<file path="src/rtl/glyph_pkg.sv">
// Shared definitions for the glyph loader.
//   GLYPH_HDR  : byte value that opens a glyph packet
//   GLYPH_ROWS : rows per glyph (one byte per row)
//   ROW_W      : width of a row index
//   ADDR_W     : glyph memory address width, {ascii[7:0], row[3:0]}
package glyph_pkg;

  localparam logic [7:0] GLYPH_HDR  = 8'h47;
  localparam int         GLYPH_ROWS = 16;
  localparam int         ROW_W      = 4;
  localparam int         ADDR_W     = 12;

  // state   | meaning
  // IDLE    | hunting for the header byte, non-header bytes dropped
  // CODE    | next byte is the ascii code
  // ROWS    | collecting row bytes into the row buffer
  // CSUM    | next byte is the checksum
  // COMMIT  | streaming buffered rows to glyph memory, input stalled
  typedef enum logic [2:0] {
    ST_IDLE   = 3'd0,
    ST_CODE   = 3'd1,
    ST_ROWS   = 3'd2,
    ST_CSUM   = 3'd3,
    ST_COMMIT = 3'd4
  } glyph_state_e;

  function automatic logic [ADDR_W-1:0] glyph_addr(input logic [7:0] ascii,
                                                   input logic [ROW_W-1:0] row);
    return {ascii, row};
  endfunction

endpackage

</file>
<file path="src/rtl/glyph_row_buf.sv">
// 16x8 row buffer: one synchronous write port, one combinational read port.
//   clk     : clock
//   wr_en   : write strobe
//   wr_row  : row index written
//   wr_data : row bitmap written
//   rd_row  : row index read
//   rd_data : row bitmap at rd_row
// Contents are not reset; a packet is only committed after all rows have
// been rewritten, so stale data is never observable.
module glyph_row_buf
  import glyph_pkg::*;
(
  input  logic             clk,
  input  logic             wr_en,
  input  logic [ROW_W-1:0] wr_row,
  input  logic [7:0]       wr_data,
  input  logic [ROW_W-1:0] rd_row,
  output logic [7:0]       rd_data
);

  logic [7:0] mem [GLYPH_ROWS];

  always_ff @(posedge clk) begin
    if (wr_en) begin
      mem[wr_row] <= wr_data;
    end
  end

  assign rd_data = mem[rd_row];

endmodule

</file>
<file path="src/rtl/glyph_loader.sv">
// Glyph packet loader: receives HDR, ascii, ROWS row bytes and an XOR
// checksum, buffers the rows, and only after the checksum matches writes
// them to glyph memory one row per cycle.
//   clk      : clock
//   resetn   : asynchronous active-low reset
//   in_data  : incoming packet byte
//   in_valid : in_data valid
//   in_ready : byte accepted when in_valid && in_ready
//   wr_addr  : glyph memory address {ascii, row}
//   wr_data  : row bitmap, bit n = pixel column n
//   wr_en    : glyph memory write strobe
//   done     : one-cycle pulse after a commit
//   err      : one-cycle pulse on checksum mismatch
//   busy     : high outside IDLE
//
// state   | meaning
// IDLE    | waiting for HDR, other bytes discarded
// CODE    | capture ascii code, seed running XOR
// ROWS    | buffer row bytes, accumulate XOR
// CSUM    | compare checksum byte against running XOR
// COMMIT  | write rows 1..15 (row 0 is issued on checksum acceptance)
module glyph_loader
  import glyph_pkg::*;
#(
  parameter logic [7:0] HDR  = GLYPH_HDR,
  parameter int         ROWS = GLYPH_ROWS
) (
  input  logic              clk,
  input  logic              resetn,
  input  logic [7:0]        in_data,
  input  logic              in_valid,
  output logic              in_ready,
  output logic [ADDR_W-1:0] wr_addr,
  output logic [7:0]        wr_data,
  output logic              wr_en,
  output logic              done,
  output logic              err,
  output logic              busy
);

  localparam logic [ROW_W-1:0] LAST_ROW = ROW_W'(ROWS - 1);
  localparam logic [ROW_W-1:0] ONE_ROW  = ROW_W'(1);

  glyph_state_e      state_q, state_d;
  logic [ROW_W-1:0]  row_q, row_d;
  logic [7:0]        csum_q, csum_d;
  logic [7:0]        ascii_q, ascii_d;
  logic [ADDR_W-1:0] wr_addr_d;
  logic [7:0]        wr_data_d;
  logic              wr_en_d, done_d, err_d;

  logic              accept;
  logic              buf_we;
  logic [ROW_W-1:0]  buf_rd_row;
  logic [7:0]        buf_rd_data;
  logic [ROW_W-1:0]  row_next;

  assign in_ready = (state_q != ST_COMMIT);
  assign busy     = (state_q != ST_IDLE);
  assign accept   = in_valid && in_ready;
  assign row_next = row_q + ONE_ROW;

  // Outputs are registered, so the row being presented next cycle must be
  // read one step ahead: row 0 while in CSUM, row_q+1 while in COMMIT.
  assign buf_rd_row = (state_q == ST_COMMIT) ? row_next : row_q;

  glyph_row_buf u_row_buf (
    .clk     (clk),
    .wr_en   (buf_we),
    .wr_row  (row_q),
    .wr_data (in_data),
    .rd_row  (buf_rd_row),
    .rd_data (buf_rd_data)
  );

  always_ff @(posedge clk or negedge resetn) begin
    if (!resetn) begin
      state_q <= ST_IDLE;
    end else begin
      state_q <= state_d;
    end
  end

  always_ff @(posedge clk or negedge resetn) begin
    if (!resetn) begin
      row_q   <= '0;
      csum_q  <= '0;
      ascii_q <= '0;
      wr_addr <= '0;
      wr_data <= '0;
      wr_en   <= 1'b0;
      done    <= 1'b0;
      err     <= 1'b0;
    end else begin
      row_q   <= row_d;
      csum_q  <= csum_d;
      ascii_q <= ascii_d;
      wr_addr <= wr_addr_d;
      wr_data <= wr_data_d;
      wr_en   <= wr_en_d;
      done    <= done_d;
      err     <= err_d;
    end
  end

  always_comb begin
    state_d   = state_q;
    row_d     = row_q;
    csum_d    = csum_q;
    ascii_d   = ascii_q;
    wr_addr_d = wr_addr;
    wr_data_d = wr_data;
    wr_en_d   = 1'b0;
    done_d    = 1'b0;
    err_d     = 1'b0;
    buf_we    = 1'b0;

    case (state_q)
      ST_IDLE: begin
        if (accept && (in_data == HDR)) begin
          state_d = ST_CODE;
          row_d   = '0;
          csum_d  = '0;
        end
      end

      ST_CODE: begin
        if (accept) begin
          ascii_d = in_data;
          csum_d  = in_data;
          state_d = ST_ROWS;
        end
      end

      ST_ROWS: begin
        if (accept) begin
          buf_we = 1'b1;
          csum_d = csum_q ^ in_data;
          row_d  = row_next;
          if (row_q == LAST_ROW) begin
            state_d = ST_CSUM;
            row_d   = '0;
          end
        end
      end

      ST_CSUM: begin
        if (accept) begin
          if (in_data == csum_q) begin
            state_d   = ST_COMMIT;
            wr_en_d   = 1'b1;
            wr_addr_d = glyph_addr(ascii_q, row_q);
            wr_data_d = buf_rd_data;
          end else begin
            state_d = ST_IDLE;
            err_d   = 1'b1;
          end
        end
      end

      ST_COMMIT: begin
        if (row_q == LAST_ROW) begin
          state_d = ST_IDLE;
          done_d  = 1'b1;
          row_d   = '0;
        end else begin
          row_d     = row_next;
          wr_en_d   = 1'b1;
          wr_addr_d = glyph_addr(ascii_q, row_next);
          wr_data_d = buf_rd_data;
        end
      end

      default: begin
        state_d = ST_IDLE;
      end
    endcase
  end

endmodule
</file>
<file path="config.mk">
export PLATFORM = ihp-sg13g2
export DESIGN_NAME = glyph_loader
export DESIGN_NICKNAME = d
export VERILOG_FILES = /design/src/rtl/glyph_pkg.sv /design/src/rtl/glyph_row_buf.sv /design/src/rtl/glyph_loader.sv
export SDC_FILE = /design/constraint.sdc
export NUM_CORES = 1
export LEC_CHECK = 0
export ABC_AREA = 1
export BUFFER_PORTS_ARGS = -buffer_cell sg13g2_buf_2
export CAP_MARGIN = 20
export CORE_ASPECT_RATIO = 0.75
export CORE_MARGIN = 22
export CORE_UTILIZATION = 25
export DETAILED_ROUTE_END_ITERATION = 7
export PLACE_DENSITY = 0.45
export SYNTH_ARGS = -nofsm -noshare
export SYNTH_HDL_FRONTEND = slang
export SYNTH_SLANG_ARGS = --single-unit
</file>
<file path="constraint.sdc">
create_clock -name clk -period 4.5 [get_ports clk]
set_clock_uncertainty 0.2 [all_clocks]
set_input_delay 0.9 -clock clk [delete_from_list [all_inputs] [get_ports clk]]
set_output_delay 0.9 -clock clk [all_outputs]
set_load 0.02 [all_outputs]
</file>
<file path="ihp-sg13g2_excerpts/config.mk">
# Some lines of ihp-sg13g2/config.mk
# The design's config.mk overrides what is set with ?=.
export DONT_USE_CELLS += \
sg13g2_lgcp_1 \
sg13g2_sighold \
sg13g2_slgcp_1 \
sg13g2_dfrbp_2
export CORE_MARGIN ?= 17.5
export PLACE_DENSITY ?= 0.65
export MIN_ROUTING_LAYER    ?= Metal2
export MAX_ROUTING_LAYER    ?= Metal5
</file>
<file path="ihp-sg13g2_excerpts/tech.lef">
# Some lines of ihp-sg13g2/lef/sg13g2_tech.lef
LAYER Metal2
  TYPE ROUTING ;
  DIRECTION VERTICAL ;
  PITCH 0.48 ;
  WIDTH 0.20 ;
END Metal2
LAYER Metal3
  TYPE ROUTING ;
  DIRECTION HORIZONTAL ;
  PITCH 0.42 ;
  WIDTH 0.20 ;
END Metal3
LAYER Metal4
  TYPE ROUTING ;
  DIRECTION VERTICAL ;
  PITCH 0.48 ;
  WIDTH 0.20 ;
END Metal4
LAYER Metal5
  TYPE ROUTING ;
  DIRECTION HORIZONTAL ;
  PITCH 0.42 ;
  WIDTH 0.20 ;
END Metal5
# Some lines of ihp-sg13g2/lef/sg13g2_stdcell.lef
SITE CoreSite
  CLASS CORE ;
  SIZE 0.48 BY 3.78 ;
END CoreSite
</file>
<file path="ihp-sg13g2_excerpts/setRC.tcl">
# Some lines of ihp-sg13g2/setRC.tcl
# kohm/um and pF/um, for estimates until the routed wires are extracted.
set_layer_rc -layer Metal2 -resistance 2.53519E-03 -capacitance 1.69121E-04
set_layer_rc -layer Metal3 -resistance 1.54329E-03 -capacitance 1.82832E-04
set_layer_rc -layer Metal4 -resistance 6.31424E-04 -capacitance 1.66454E-04
set_layer_rc -layer Metal5 -resistance 6.84051E-04 -capacitance 8.57431E-05
set_wire_rc -signal -resistance 2.07259E-03 -capacitance 1.73072E-04
set_wire_rc -clock -resistance 2.48603E-03 -capacitance 1.44812E-04
</file>
<file path="ihp-sg13g2_excerpts/cells.lib">
/* Parts of the Liberty data used for synthesis and timing (excerpt, values as in the source). It
   holds, for a selection of cell families, the type with the most total area after synthesis (run
   1). It also covers part of the worst setup path after layout (run 1). Some of that path's arcs
   have their delay table, with only the index points near the path's slews and loads. Everything
   else is left out. */
/* ihp-sg13g2/lib/sg13g2_stdcell_typ_1p20V_25C.lib */
library (sg13g2_stdcell_typ_1p20V_25C) {
  delay_model : table_lookup;
  capacitive_load_unit (1,pf);
  leakage_power_unit : "1pW";
  time_unit : "1ns";
  voltage_unit : "1V";
  nom_temperature : 25;
  nom_voltage : 1.2;
  operating_conditions (sg13g2_stdcell_typ_1p20V_25C) {
    process : 1;
    temperature : 25;
    voltage : 1.2;
  }
  lu_table_template (TIMING_DELAY_7x7ds1) {
    variable_1 : input_net_transition;
    variable_2 : total_output_net_capacitance;
  }
  cell (sg13g2_buf_1) {
    area : 7.2576;
    pin (X) {
      direction : "output";
      function : "A";
      timing () {
        related_pin : "A";
        timing_sense : positive_unate;
        timing_type : combinational;
        cell_rise (TIMING_DELAY_7x7ds1) {
          index_1 ("0.0966, 0.174, 0.3294");
          index_2 ("0.001, 0.0234, 0.039, 0.0648, 0.108");
          values ( \
            "0.0829743, 0.149228, 0.192875, 0.26469, 0.385024", \
            "0.103788, 0.170779, 0.214343, 0.286279, 0.406452", \
            "0.132908, 0.202704, 0.246186, 0.317797, 0.437829" \
          );
        }
      }
    }
    pin (A) {
      direction : "input";
      capacitance : 0.00226339;
    }
  }
  cell (sg13g2_buf_8) {
    area : 23.5872;
    cell_leakage_power : 692.69;
    pin (X) {
      direction : "output";
      function : "A";
    }
    pin (A) {
      direction : "input";
      capacitance : 0.00856578;
    }
  }
  cell (sg13g2_dfrbpq_1) {
    area : 48.9888;
    cell_leakage_power : 510.516;
    pin (Q) {
      direction : "output";
      function : "IQ";
      timing () {
        related_pin : "CLK";
        timing_sense : non_unate;
        timing_type : rising_edge;
        cell_rise (TIMING_DELAY_7x7ds1) {
          index_1 ("0.0186, 0.0966");
          index_2 ("0.0234, 0.039, 0.0648, 0.108");
          values ( \
            "0.221556, 0.264872, 0.336742, 0.456284", \
            "0.259702, 0.303134, 0.374646, 0.494267" \
          );
        }
      }
    }
    pin (CLK) {
      direction : "input";
      capacitance : 0.00276968;
    }
    pin (D) {
      direction : "input";
      capacitance : 0.00141962;
    }
    pin (RESET_B) {
      direction : "input";
      capacitance : 0.00508666;
    }
    ff (IQ,IQN) {
      clear : "RESET_B'";
      clocked_on : "CLK";
      next_state : "D";
    }
  }
  cell (sg13g2_nand2_1) {
    area : 7.2576;
    cell_leakage_power : 81.2456;
    pin (Y) {
      direction : "output";
      function : "!(A*B)";
      timing () {
        related_pin : "A";
        timing_sense : negative_unate;
        timing_type : combinational;
        cell_rise (TIMING_DELAY_7x7ds1) {
          index_1 ("0.0966, 0.174, 0.3294");
          index_2 ("0.001, 0.0234, 0.039");
          values ( \
            "0.0437056, 0.129513, 0.174291", \
            "0.0541793, 0.163308, 0.213434", \
            "0.0673349, 0.215685, 0.278617" \
          );
        }
      }
    }
    pin (A) {
      direction : "input";
      capacitance : 0.00288593;
    }
    pin (B) {
      direction : "input";
      capacitance : 0.00297812;
    }
  }
  cell (sg13g2_nand2b_1) {
    area : 9.072;
    pin (Y) {
      direction : "output";
      function : "!(!A_N*B)";
      timing () {
        related_pin : "B";
        timing_sense : negative_unate;
        timing_type : combinational;
        cell_fall (TIMING_DELAY_7x7ds1) {
          index_1 ("0.0966, 0.174");
          index_2 ("0.001, 0.0234");
          values ( \
            "0.0611691, 0.167966", \
            "0.0754259, 0.198831" \
          );
        }
      }
    }
    pin (A_N) {
      direction : "input";
      capacitance : 0.00224218;
    }
    pin (B) {
      direction : "input";
      capacitance : 0.00302537;
    }
  }
  cell (sg13g2_nand3_1) {
    area : 9.072;
    pin (Y) {
      direction : "output";
      function : "!(A*B*C)";
      timing () {
        related_pin : "A";
        timing_sense : negative_unate;
        timing_type : combinational;
        cell_rise (TIMING_DELAY_7x7ds1) {
          index_1 ("0.0966, 0.174");
          index_2 ("0.001, 0.0234");
          values ( \
            "0.0492942, 0.132368", \
            "0.0610425, 0.166523" \
          );
        }
      }
      timing () {
        related_pin : "B";
        timing_sense : negative_unate;
        timing_type : combinational;
        cell_fall (TIMING_DELAY_7x7ds1) {
          index_1 ("0.0186, 0.0966, 0.174");
          index_2 ("0.001, 0.0234");
          values ( \
            "0.0533148, 0.188643", \
            "0.0793009, 0.223065", \
            "0.0964369, 0.254611" \
          );
        }
      }
    }
    pin (A) {
      direction : "input";
      capacitance : 0.00287977;
    }
    pin (B) {
      direction : "input";
      capacitance : 0.00300949;
    }
    pin (C) {
      direction : "input";
      capacitance : 0.00297917;
    }
  }
  cell (sg13g2_o21ai_1) {
    area : 9.072;
    cell_leakage_power : 126.64;
    pin (Y) {
      direction : "output";
      function : "!((A1+A2)*B1)";
    }
    pin (A1) {
      direction : "input";
      capacitance : 0.00337155;
    }
    pin (A2) {
      direction : "input";
      capacitance : 0.0033406;
    }
    pin (B1) {
      direction : "input";
      capacitance : 0.00320963;
    }
  }
}
</file>
The excerpt's cells in the synthesized netlist (run 1)

Instances and area:

| library cell     | number | area of all instances (µm²) |
|---|---|---|
| dfrbpq_1         | 174    | 8524.1 |
| nand2_1          | 215    | 1560.4 |
| o21ai_1          | 156    | 1415.2 |
| nand3_1          | 116    | 1052.4 |
| nand2b_1         | 68     | 616.9 |
| buf_8            | 11     | 259.5 |
| buf_1            | 16     | 116.1 |
| other types (23) | 195    | 2184.2 |
| total            | 951    | 15728.7 |

Slew, load and delay along the final worst setup path (run 1)

Loads are pin plus wire capacitance. Wire resistance can move a delay away from a plain table lookup.

Path type: reg2reg
Launch clock arrival: 0.3066 ns

Arcs:

| library cell | timing arc | edge in and out | input wire delay (ns) | input transition (ns) | output load (pF) | arc delay (ns) | output arrival (ns) |
|---|---|---|---|---|---|---|---|
| dfrbpq_1     | CLK to Q   | rise to rise    | 0.0000                | 0.0235                | 0.0462           | 0.2868         | 0.5934 |
| nand2_1      | A to Y     | rise to fall    | 0.0012                | 0.1921                | 0.0138           | 0.1477         | 0.7423 |
| nand2_1      | A to Y     | fall to rise    | 0.0000                | 0.1166                | 0.0100           | 0.0832         | 0.8255 |
| nand3_1      | B to Y     | rise to fall    | 0.0001                | 0.0659                | 0.0121           | 0.1386         | 0.9643 |
| nand2_1      | A to Y     | fall to rise    | 0.0001                | 0.1315                | 0.0365           | 0.1840         | 1.1485 |
| buf_1        | A to X     | rise to rise    | 0.0006                | 0.1650                | 0.0560           | 0.2586         | 1.4076 |
| buf_1        | A to X     | rise to rise    | 0.0017                | 0.2327                | 0.0307           | 0.2030         | 1.6122 |
| buf_1        | A to X     | rise to rise    | 0.0003                | 0.1316                | 0.0234           | 0.1588         | 1.7713 |
| buf_1        | A to X     | rise to rise    | 0.0003                | 0.1020                | 0.0411           | 0.1996         | 1.9712 |
| nand2b_1     | B to Y     | rise to fall    | 0.0010                | 0.1725                | 0.0035           | 0.0887         | 2.0608 |
| nand3_1      | B to Y     | fall to rise    | 0.0000                | 0.0509                | 0.0043           | 0.0513         | 2.1122 |
| nand3_1      | B to Y     | rise to fall    | 0.0000                | 0.0621                | 0.0169           | 0.1670         | 2.2792 |
| nand3_1      | A to Y     | fall to rise    | 0.0004                | 0.1655                | 0.0051           | 0.0786         | 2.3582 |
| nand3_1      | B to Y     | rise to fall    | 0.0000                | 0.0613                | 0.0024           | 0.0760         | 2.4343 |

Data arrival time: 2.4343 ns
Required time: 4.4693 ns
Path slack: 2.0350 ns

==> results of run 1 <==
## stage by stage
step | instance area, µm² | setup slack (ps) | cells | power (µW) | hold slack [ps]
3_3_place_gp | 16800 | 1980 | 1152 | 3990 | 76.7
5_1_grt | 19100 | 1730 | 1215 | 6460 | 97.5
3_5_place_dp | 16800 | 1920 | 1152 | 3990 | 79.2
2_1_floorplan | 16700 | 2470 | 1078 | 3630 | 65.4
6_report | 19100 | 2040 | 1215 | 6170 | 83.6
4_1_cts | 19100 | 2040 | 1215 | 6210 | 86.7
## final cells by class
class / count / area [µm²]
multi-input combinational: 677 / 6110
timing repair buffer: 132 / 1020
inverter: 41 / 232
sequential: 174 / 8520
fill: 4138 / 43200
tie: 128 / 929
clock buffer: 49 / 2220
clock inverter: 14 / 76.2
## cell families (layout without fill, tap and decap cells)
group	after synthesis	after routing	synth area share, %
xor+xnor	9	9	0.831
buf+inv	99	236	6.93
compound gates	176	176	10.3
mux	8	8	0.923
simple gates	484	484	26.8
other cells	1	128	0.0461
flops	174	174	54.2
## tightest hold or removal path: stages, from the launching register on
cell      delay, ps
dfrbpq_1        170
nand2_1          40
o21ai_1          40
## layout by cell type, fill, tap and decap left out, types with 5 or more instances in the layout
cell      instances
nand2_1         215
buf_2            35
mux2_1            8
buf_1            97
o21ai_1         156
nor2b_1           5
inv_1            52
nand2_2          20
dfrbpq_1        174
nand2b_2         27
buf_16           49
nor2_1           14
nand3_1         116
a22oi_1           8
nand2b_1         68
a21oi_1          10
nor2_2            6
xnor2_1           5
tiehi           128
## worst paths after layout
| kind | start | to | slack [ps] | depth (start not counted) |
|---|---|---|---|---|
| max | row_q[0] | wr_data[7] | 2040 | 13 |
| min | u_row_buf.mem[13][2] | u_row_buf.mem[13][2] | 80 | 2 |
| max reg2reg | row_q[0] | wr_data[7] | 2040 | 13 |
| min reg2reg | u_row_buf.mem[13][2] | u_row_buf.mem[13][2] | 80 | 2 |
| max in group asynchronous | resetn | wr_data[6] | 2590 | 4 |
| min in group asynchronous | resetn | ascii_q[3] | 600 | 1 |
## routing by layer
layer,track usage [%],share of wire [%],vias up
Metal1,-,-,3666
Metal2,10.7,47,3095
Metal3,10.1,53,28
Metal4,0,0.30,0
Metal5,0,0,-
## flip-flops by register name, indices dropped and copies added (netlist names), 3 cells and up
name,cells
u_row_buf.mem,128
wr_addr,12
ascii_q,8
csum_q,8
wr_data,8
row_q,4
state_q,3
## power by group
group / internal (µW) / switching (µW) / total (µW)
Clock: 1590 / 608 / 2200
Combinational: 453 / 709 / 1160
Sequential: 2650 / 159 / 2810
Total: 4690 / 1480 / 6170
==> summary.md, run 1 <==
| Metric | Value |
|---|---|
| RSZ-0062 raised after global routing | no |
| Commonest cells in the netlist | nand2_1 (215), dfrbpq_1 (174), o21ai_1 (156), nand3_1 (116), nand2b_1 (68) |
| Gate Count Post-Synth | 951 |
| Reg clk slew, reported paths | roughly 20 ps |
| FMAX | between 400 and 500 MHz |
| Die area | between 0.08 and 0.09 mm² |
| Synth area leader | dfrbpq_1 |
| WS Path Type | register to register |
| Io pins | 36 |
| Area grow syn2layout | 21.5% |
| Worst path max stage delay | 290 ps |
| Area share of the largest cell type after synthesis | 54.2% |
| Tap Count | 0 |
| Clk root buf | buf_16 |
| Clk Latency, worst-skew pair | 310 ps |
| Initial antenna violation count | 0 |
| Via count | between 6,000 and 7,000 |
| Top delay family on crit path | simple AND/OR/NAND/NOR gates |
| Layout Nets | 1,214 |
| Routed WL per cell | 27.8 µm |
| Final ANT Viol Nets | 0 |
| First-pass GRT wire length | 51,300 µm |
| Final wirelength | 33,800 µm |
| Sequential share of the synthesized area | 54.2% |
| Post-route setup TNS | 0 ps |
| Pins Over Slew Limit | 0 |
| Final hold viol count | 0 |
| Slew @ Worst Pin | 419 ps |
| Number of synthesized register bits | 174 |
| Pleak | roughly 2.8 µW |
| Crit path top cell by count | nand3_1 |
| Final core occ | 30.6% |
| Worst-path cell chain | nand2_1 > nand2_1 > nand3_1 > nand2_1 > buf_1 > buf_1 > buf_1 > buf_1 > nand2b_1 > nand3_1 > nand3_1 > nand3_1 > nand3_1 |
| Share of cells above drive strength 1 | 11.9% |
| Metal2 wire length | 15,800 µm |
| Die height | ~260 µm |
| Maximum number of pins on one net before global-route repair | 17 |
| Final setup violation count | 0 |
| CP required | 4470 ps |
| Clock buffer depth | 3 |
| Startpoint Class | register |
| Post-CTS Resized | 0 |
| CTS tree | built |
| GRT Overall Usage | 5.22% |
| Core area | 0.0624 mm² |
| YS warnings | 1 |
| WL Metal4 | 100 µm |
| # diodes | 0 |
| Drt via density | 5.59 |
| Maximum VDD drop | approximately 4900 µV |
| Status | finished with violations |
| Syn_area_per_cell | 16.5 µm² |
| Crit-path max FO | 8 |
| Minimum clock period after layout | between 2000 and 2500 ps |
| CP Data Arrival Time | 2430 ps |
| Gr ovfl total | 0 |
| CP Capture Type | register |
| DRC violations left | 0 |
| Vias in the first global route | 7,221 |
| Initial Utilization | 25.2% |
| Sink Count | 174 |
| Min-Delay Path Class | register to register |
| Main synth FF type | dfrbpq_1 |
| Setup bufs post-CTS | 0 |
| Most common cell in the netlist | nand2_1 |
| Final period utilization | 54.8% |
| Metal3 wire len | between 15,000 and 20,000 µm |
| Yosys cell types | 30 |
| Num rows | 57 |
| Num CTS Buffers | 49 |
| Routability cong. | 0.478 |
| Max-fanout violation count | 1 |
| PwrDens | 323 mW/mm² |
| CP max stage cell | dfrbpq_1 |
| Failing checks | fanout limit |
| Port Buffer Count | 35 |
| Synth top area cells | dfrbpq_1 (54%), nand2_1 (9.9%), o21ai_1 (9.0%) |
| Die Wd | 334 µm |
| Max-slew headroom | 83.3% |
| Iteration-0 DRC count of the detailed router | 203 |
| DP Wirelength | 25,800 µm |
| Max cap viols | 0 |
| Synthesized area | between 0.015 and 0.02 mm² |
| H-tree depth | 5 |
| Sum of buffers and inverters on the critical path | 4 |
| Hold-fix buffers, CTS | 0 |
| DR pass1 iterations | 4 |
No activity file was read; power rests on OpenSTA's default activity.
==> run 2: changes to the inputs <==
--- a/config.mk
+++ b/config.mk
@@ -5,7 +5,7 @@
 export SDC_FILE = /design/constraint.sdc
 export NUM_CORES = 1
 export LEC_CHECK = 0
-export ABC_AREA = 1
+export ABC_AREA = 0
 export BUFFER_PORTS_ARGS = -buffer_cell sg13g2_buf_2
 export CAP_MARGIN = 20
 export CORE_ASPECT_RATIO = 0.75
==> constraint.sdc (replaced) <==
create_clock -name clk -period 2.3 [get_ports clk]
set_clock_uncertainty 0.2 [all_clocks]
set_input_delay 0.46 -clock clk [delete_from_list [all_inputs] [get_ports clk]]
set_output_delay 0.46 -clock clk [all_outputs]
set_load 0.02 [all_outputs]
==> summary.md, run 2 <==
| Metric | Value |
|---|---|
| Post-synthesis compound-gate area fraction | 4.84% (-5.5 points) |
| R2r setup slk | 230 ps (-1800 ps) |
| Min-Delay Path Class | register to register |
| Top delay family on crit path | simple AND/OR/NAND/NOR gates |
| Main synth FF type | dfrbpq_1 |
| Commonest non-fill, non-tap cell in the layout | dfrbpq_1 |
| Final ANT Viol Nets | 0 (unchanged) |
| Share of cells above drive strength 1 | 11.7% (-0.27 points) |
| Worst path max stage delay | 400 ps (+110 ps) |
| Sink Count | 174 (unchanged) |
| Yosys cell types | 32 (+6.7%) |
| Setup bufs post-CTS | 0 (unchanged) |
| Reg clk slew, reported paths | 20 ps (about the same) |
| Crit-path max FO | 8 (unchanged) |
| Most common cell in the netlist | dfrbpq_1 |
| Seq pwr share | 46.4% (+0.9 points) |
| Commonest cells in the netlist | dfrbpq_1 (174), mux2_1 (159), nand2_1 (55), buf_1 (43), o21ai_1 (36) |
| Via count | 5,552 (-18%) |
| Post-route cell area | 0.0190 mm² (-0.57%) |
| Synthesized area | 0.0153 mm² (-3.0%) |
| Die Wd | 329 µm (-1.3%) |
| Maximum number of pins on one net before global-route repair | 17 (unchanged) |
| Iteration-0 DRC count of the detailed router | 226 (+11%) |
| Gate Count Post-Synth | 689 (-28%) |
| CP Data Arrival Time | 2040 ps (-390 ps) |
| Metal3 wire len | 17,200 µm (-3.6%) |
| Largest family of logic cells by synthesized area | multiplexers |
| Synth area leader | dfrbpq_1 |
| Pleak | 2.71 µW (-3.5%) |
| Startpoint Class | register |
| H-tree depth | 5 (unchanged) |
| CTS tree | built |
| Metal2 wire length | 15,100 µm (-4.6%) |
| Crit path to | wr_data[3] |
| Failing checks | fanout limit |
| Worst r2r dst | wr_data[3] |
| FILL cells | 3,882 (-6.2%) |
| Initial Utilization | 25.3% (+0.061 points) |
| Gr ovfl total | 0 (unchanged) |
| Die height | 258 µm (-1.3%) |
| YS warnings | 1 (unchanged) |
| Number of flip-flops in the largest register | 128 (unchanged) |
| XOR/XNOR Fraction of Synth Area | 1.52% (+0.69 points) |
| Total power | 11,000 µW (+79%) |
| CP required | 2270 ps (-2200 ps) |
| Pins Over Slew Limit | 0 (unchanged) |
| CP max stage cell | xor2_1 |
| Synth top area cells | dfrbpq_1 (56%), mux2_1 (19%), mux4_1 (5.2%) |
| Simple-gate portion of the synthesized area | 9.29% (-17 points) |
| Tap Count | 0 (unchanged) |
| Power share of the combinational group | 14.5% (-4.4 points) |
| Minimum clock period after layout | 2070 ps (-395 ps) |
| Max-slew headroom | 81.2% (-2.1 points) |
| Final core occ | 31.5% (+0.84 points) |
| R2R Path Start | state_q[1] |
| Post-CTS Resized | 0 (unchanged) |
| Num CTS Buffers | 49 (unchanged) |
| Number of synthesized register bits | 174 (unchanged) |
| Core area | 0.0604 mm² (-3.2%) |
| First-pass GRT wire length | 47,900 µm (-6.6%) |
| Area share of the largest cell type after synthesis | 55.9% (+1.7 points) |
| DRC violations left | 0 (unchanged) |
| PwrDens | 580 mW/mm² (+80%) |
| Post-route setup TNS | 0 ps (unchanged) |
| # diodes | 0 (unchanged) |
| Top reg by flops | u_row_buf.mem |
| Hold-fix buffers, CTS | 0 (unchanged) |
| Area grow syn2layout | 24.5% |
| Final hold viol count | 0 (unchanged) |
| Placed instance area | 0.0167 mm² (-0.90%) |
| Net Sw Power | 2200 µW (+49%) |
| Max-fanout violation count | 1 (unchanged) |
| Top flop regs | u_row_buf.mem (128), wr_addr (12) |
| Status | finished with violations |
| Io pins | 36 (unchanged) |
| Final period utilization | 90.0% (+35 points) |
| Maximum VDD drop | 7120 µV (+46%) |
| Mux cell area share after synthesis | 24.2% (+23 points) |
| Die area | 0.0849 mm² (-2.5%) |
| Slew @ Worst Pin | 471 ps (+52.0 ps) |
| Sw Ratio | 20.0% (-3.9 points) |
| RSZ-0062 raised after global routing | no |
| WL Metal4 | 30 µm (-70%) |
| GRT Overall Usage | 5.14% (-0.081 points) |
| Num rows | 56 (-1.8%) |
| Final wirelength | 32,400 µm (-4.2%) |
| Max cap viols | 0 (unchanged) |
| Drt via density | 5.89 (+5.4%) |
| DP Wirelength | 23,900 µm (-7.1%) |
| Clock buffer depth | 3 (unchanged) |
| Routed WL per cell | 34.3 µm (+23%) |
| Clk pwr share | 39.1% (+3.5 points) |
| Vias in the first global route | 6,212 (-14%) |
| Clk Latency, worst-skew pair | 290 ps (-20 ps) |
| WP depth | 8 (-5) |
| DR pass1 iterations | 4 (unchanged) |
| Port Buffer Count | 35 (unchanged) |
| Worst hold margin | 85.4 ps (+1.82 ps) |
| Layout Nets | 942 (-22%) |
| Initial antenna violation count | 0 (unchanged) |
| CP Capture Type | register |
| Worst-path cell chain | nor2_2 > nand2_2 > xor2_1 > buf_1 > mux4_1 > nand2b_1 > and4_1 > or3_1 |
| Clk root buf | buf_16 |
| Routability cong. | 0.466 (-2.5%) |
| Total internal power | 8810 µW (+88%) |
| WS Path Type | register to register |
| FMAX | 483 MHz (+19%) |
| Sum of buffers and inverters on the critical path | 1 (-3) |
| Syn_area_per_cell | 22.1 µm² (+34%) |
| Crit path launch | state_q[1] |
| Sequential share of the synthesized area | 55.9% (+1.7 points) |
| Final setup violation count | 0 (unchanged) |
| Commonest cells after routing, fill and taps aside | dfrbpq_1 (174), mux2_1 (159), tiehi (128), buf_1 (69), nand2_1 (55) |
| R2R depth | 8 (-5) |
run 2: kinds of logic after synthesis:
kind of cell / Yosys count
XOR/XNOR: 16
AO/OA/AOI/OAI: 73
AND/OR/NAND/NOR: 165
other: 1
flip-flops: 174
buffers and inverters: 80
multiplexers: 180
run 2: power by group through the flow:
| stage | clock, µW | sequential (µW) | combinational [µW] |
|---|---|---|---|
| floorplan | 0 | 5090 | 1140 |
| global placement | 0 | 5150 | 1600 |
| detailed placement | 0 | 5150 | 1590 |
| CTS | 4350 | 5120 | 1600 |
| global route | 4500 | 5160 | 1750 |
| finish | 4310 | 5110 | 1590 |
run 2: cell type report:
cell class / count / area, µm² / area share, %
tie: 128 / 929 / 4.89
clock inverter: 14 / 76.2 / 0.401
timing repair buffer: 127 / 1090 / 5.72
clock buffer: 49 / 2220 / 11.7
inverter: 17 / 92.5 / 0.487
sequential: 174 / 8520 / 44.9
multi-input combinational: 434 / 6070 / 32.0
run 2: how the worst min path moves through the flow:
| stage | from | endpoint | cells past startpoint |
|---|---|---|---|
| 3_5_place_dp | u_row_buf.mem[3][6] | u_row_buf.mem[3][6] | 2 |
| 3_3_place_gp | u_row_buf.mem[3][6] | u_row_buf.mem[3][6] | 2 |
| 4_1_cts | u_row_buf.mem[3][6] | u_row_buf.mem[3][6] | 2 |
| 6_report | wr_addr[2] | wr_addr[2] | 2 |
| 5_1_grt | u_row_buf.mem[1][6] | u_row_buf.mem[1][6] | 2 |
| 2_1_floorplan | u_row_buf.mem[4][6] | u_row_buf.mem[4][6] | 2 |
run 2: worst register-to-register path, stage delays in order (launching register included):
cell and delay, ps:
dfrbpq_1 230, nor2_2 180, nand2_2 210, xor2_1 400, buf_1 220, mux4_1 180
nand2b_1 90, and4_1 120, or3_1 120
run 2: stage by stage:
step                      cells  setup slack, ps
after global routing        943             83.8
after floorplan             816              567
after CTS                   940             77.6
final                       943              230
after global placement      877             7.17
after detailed placement    877             78.4
run 2: per-layer routing:
| metal | part of all wire [%] | global-route usage (%) | vias up |
|---|---|---|---|
| Metal2 | 47 | 10.6 | 2575 |
| Metal3 | 53 | 9.99 | 18 |
| Metal5 | 0.015 | 0 | - |
| Metal4 | 0.093 | 0 | 2 |
| Metal1 | - | - | 2957 |
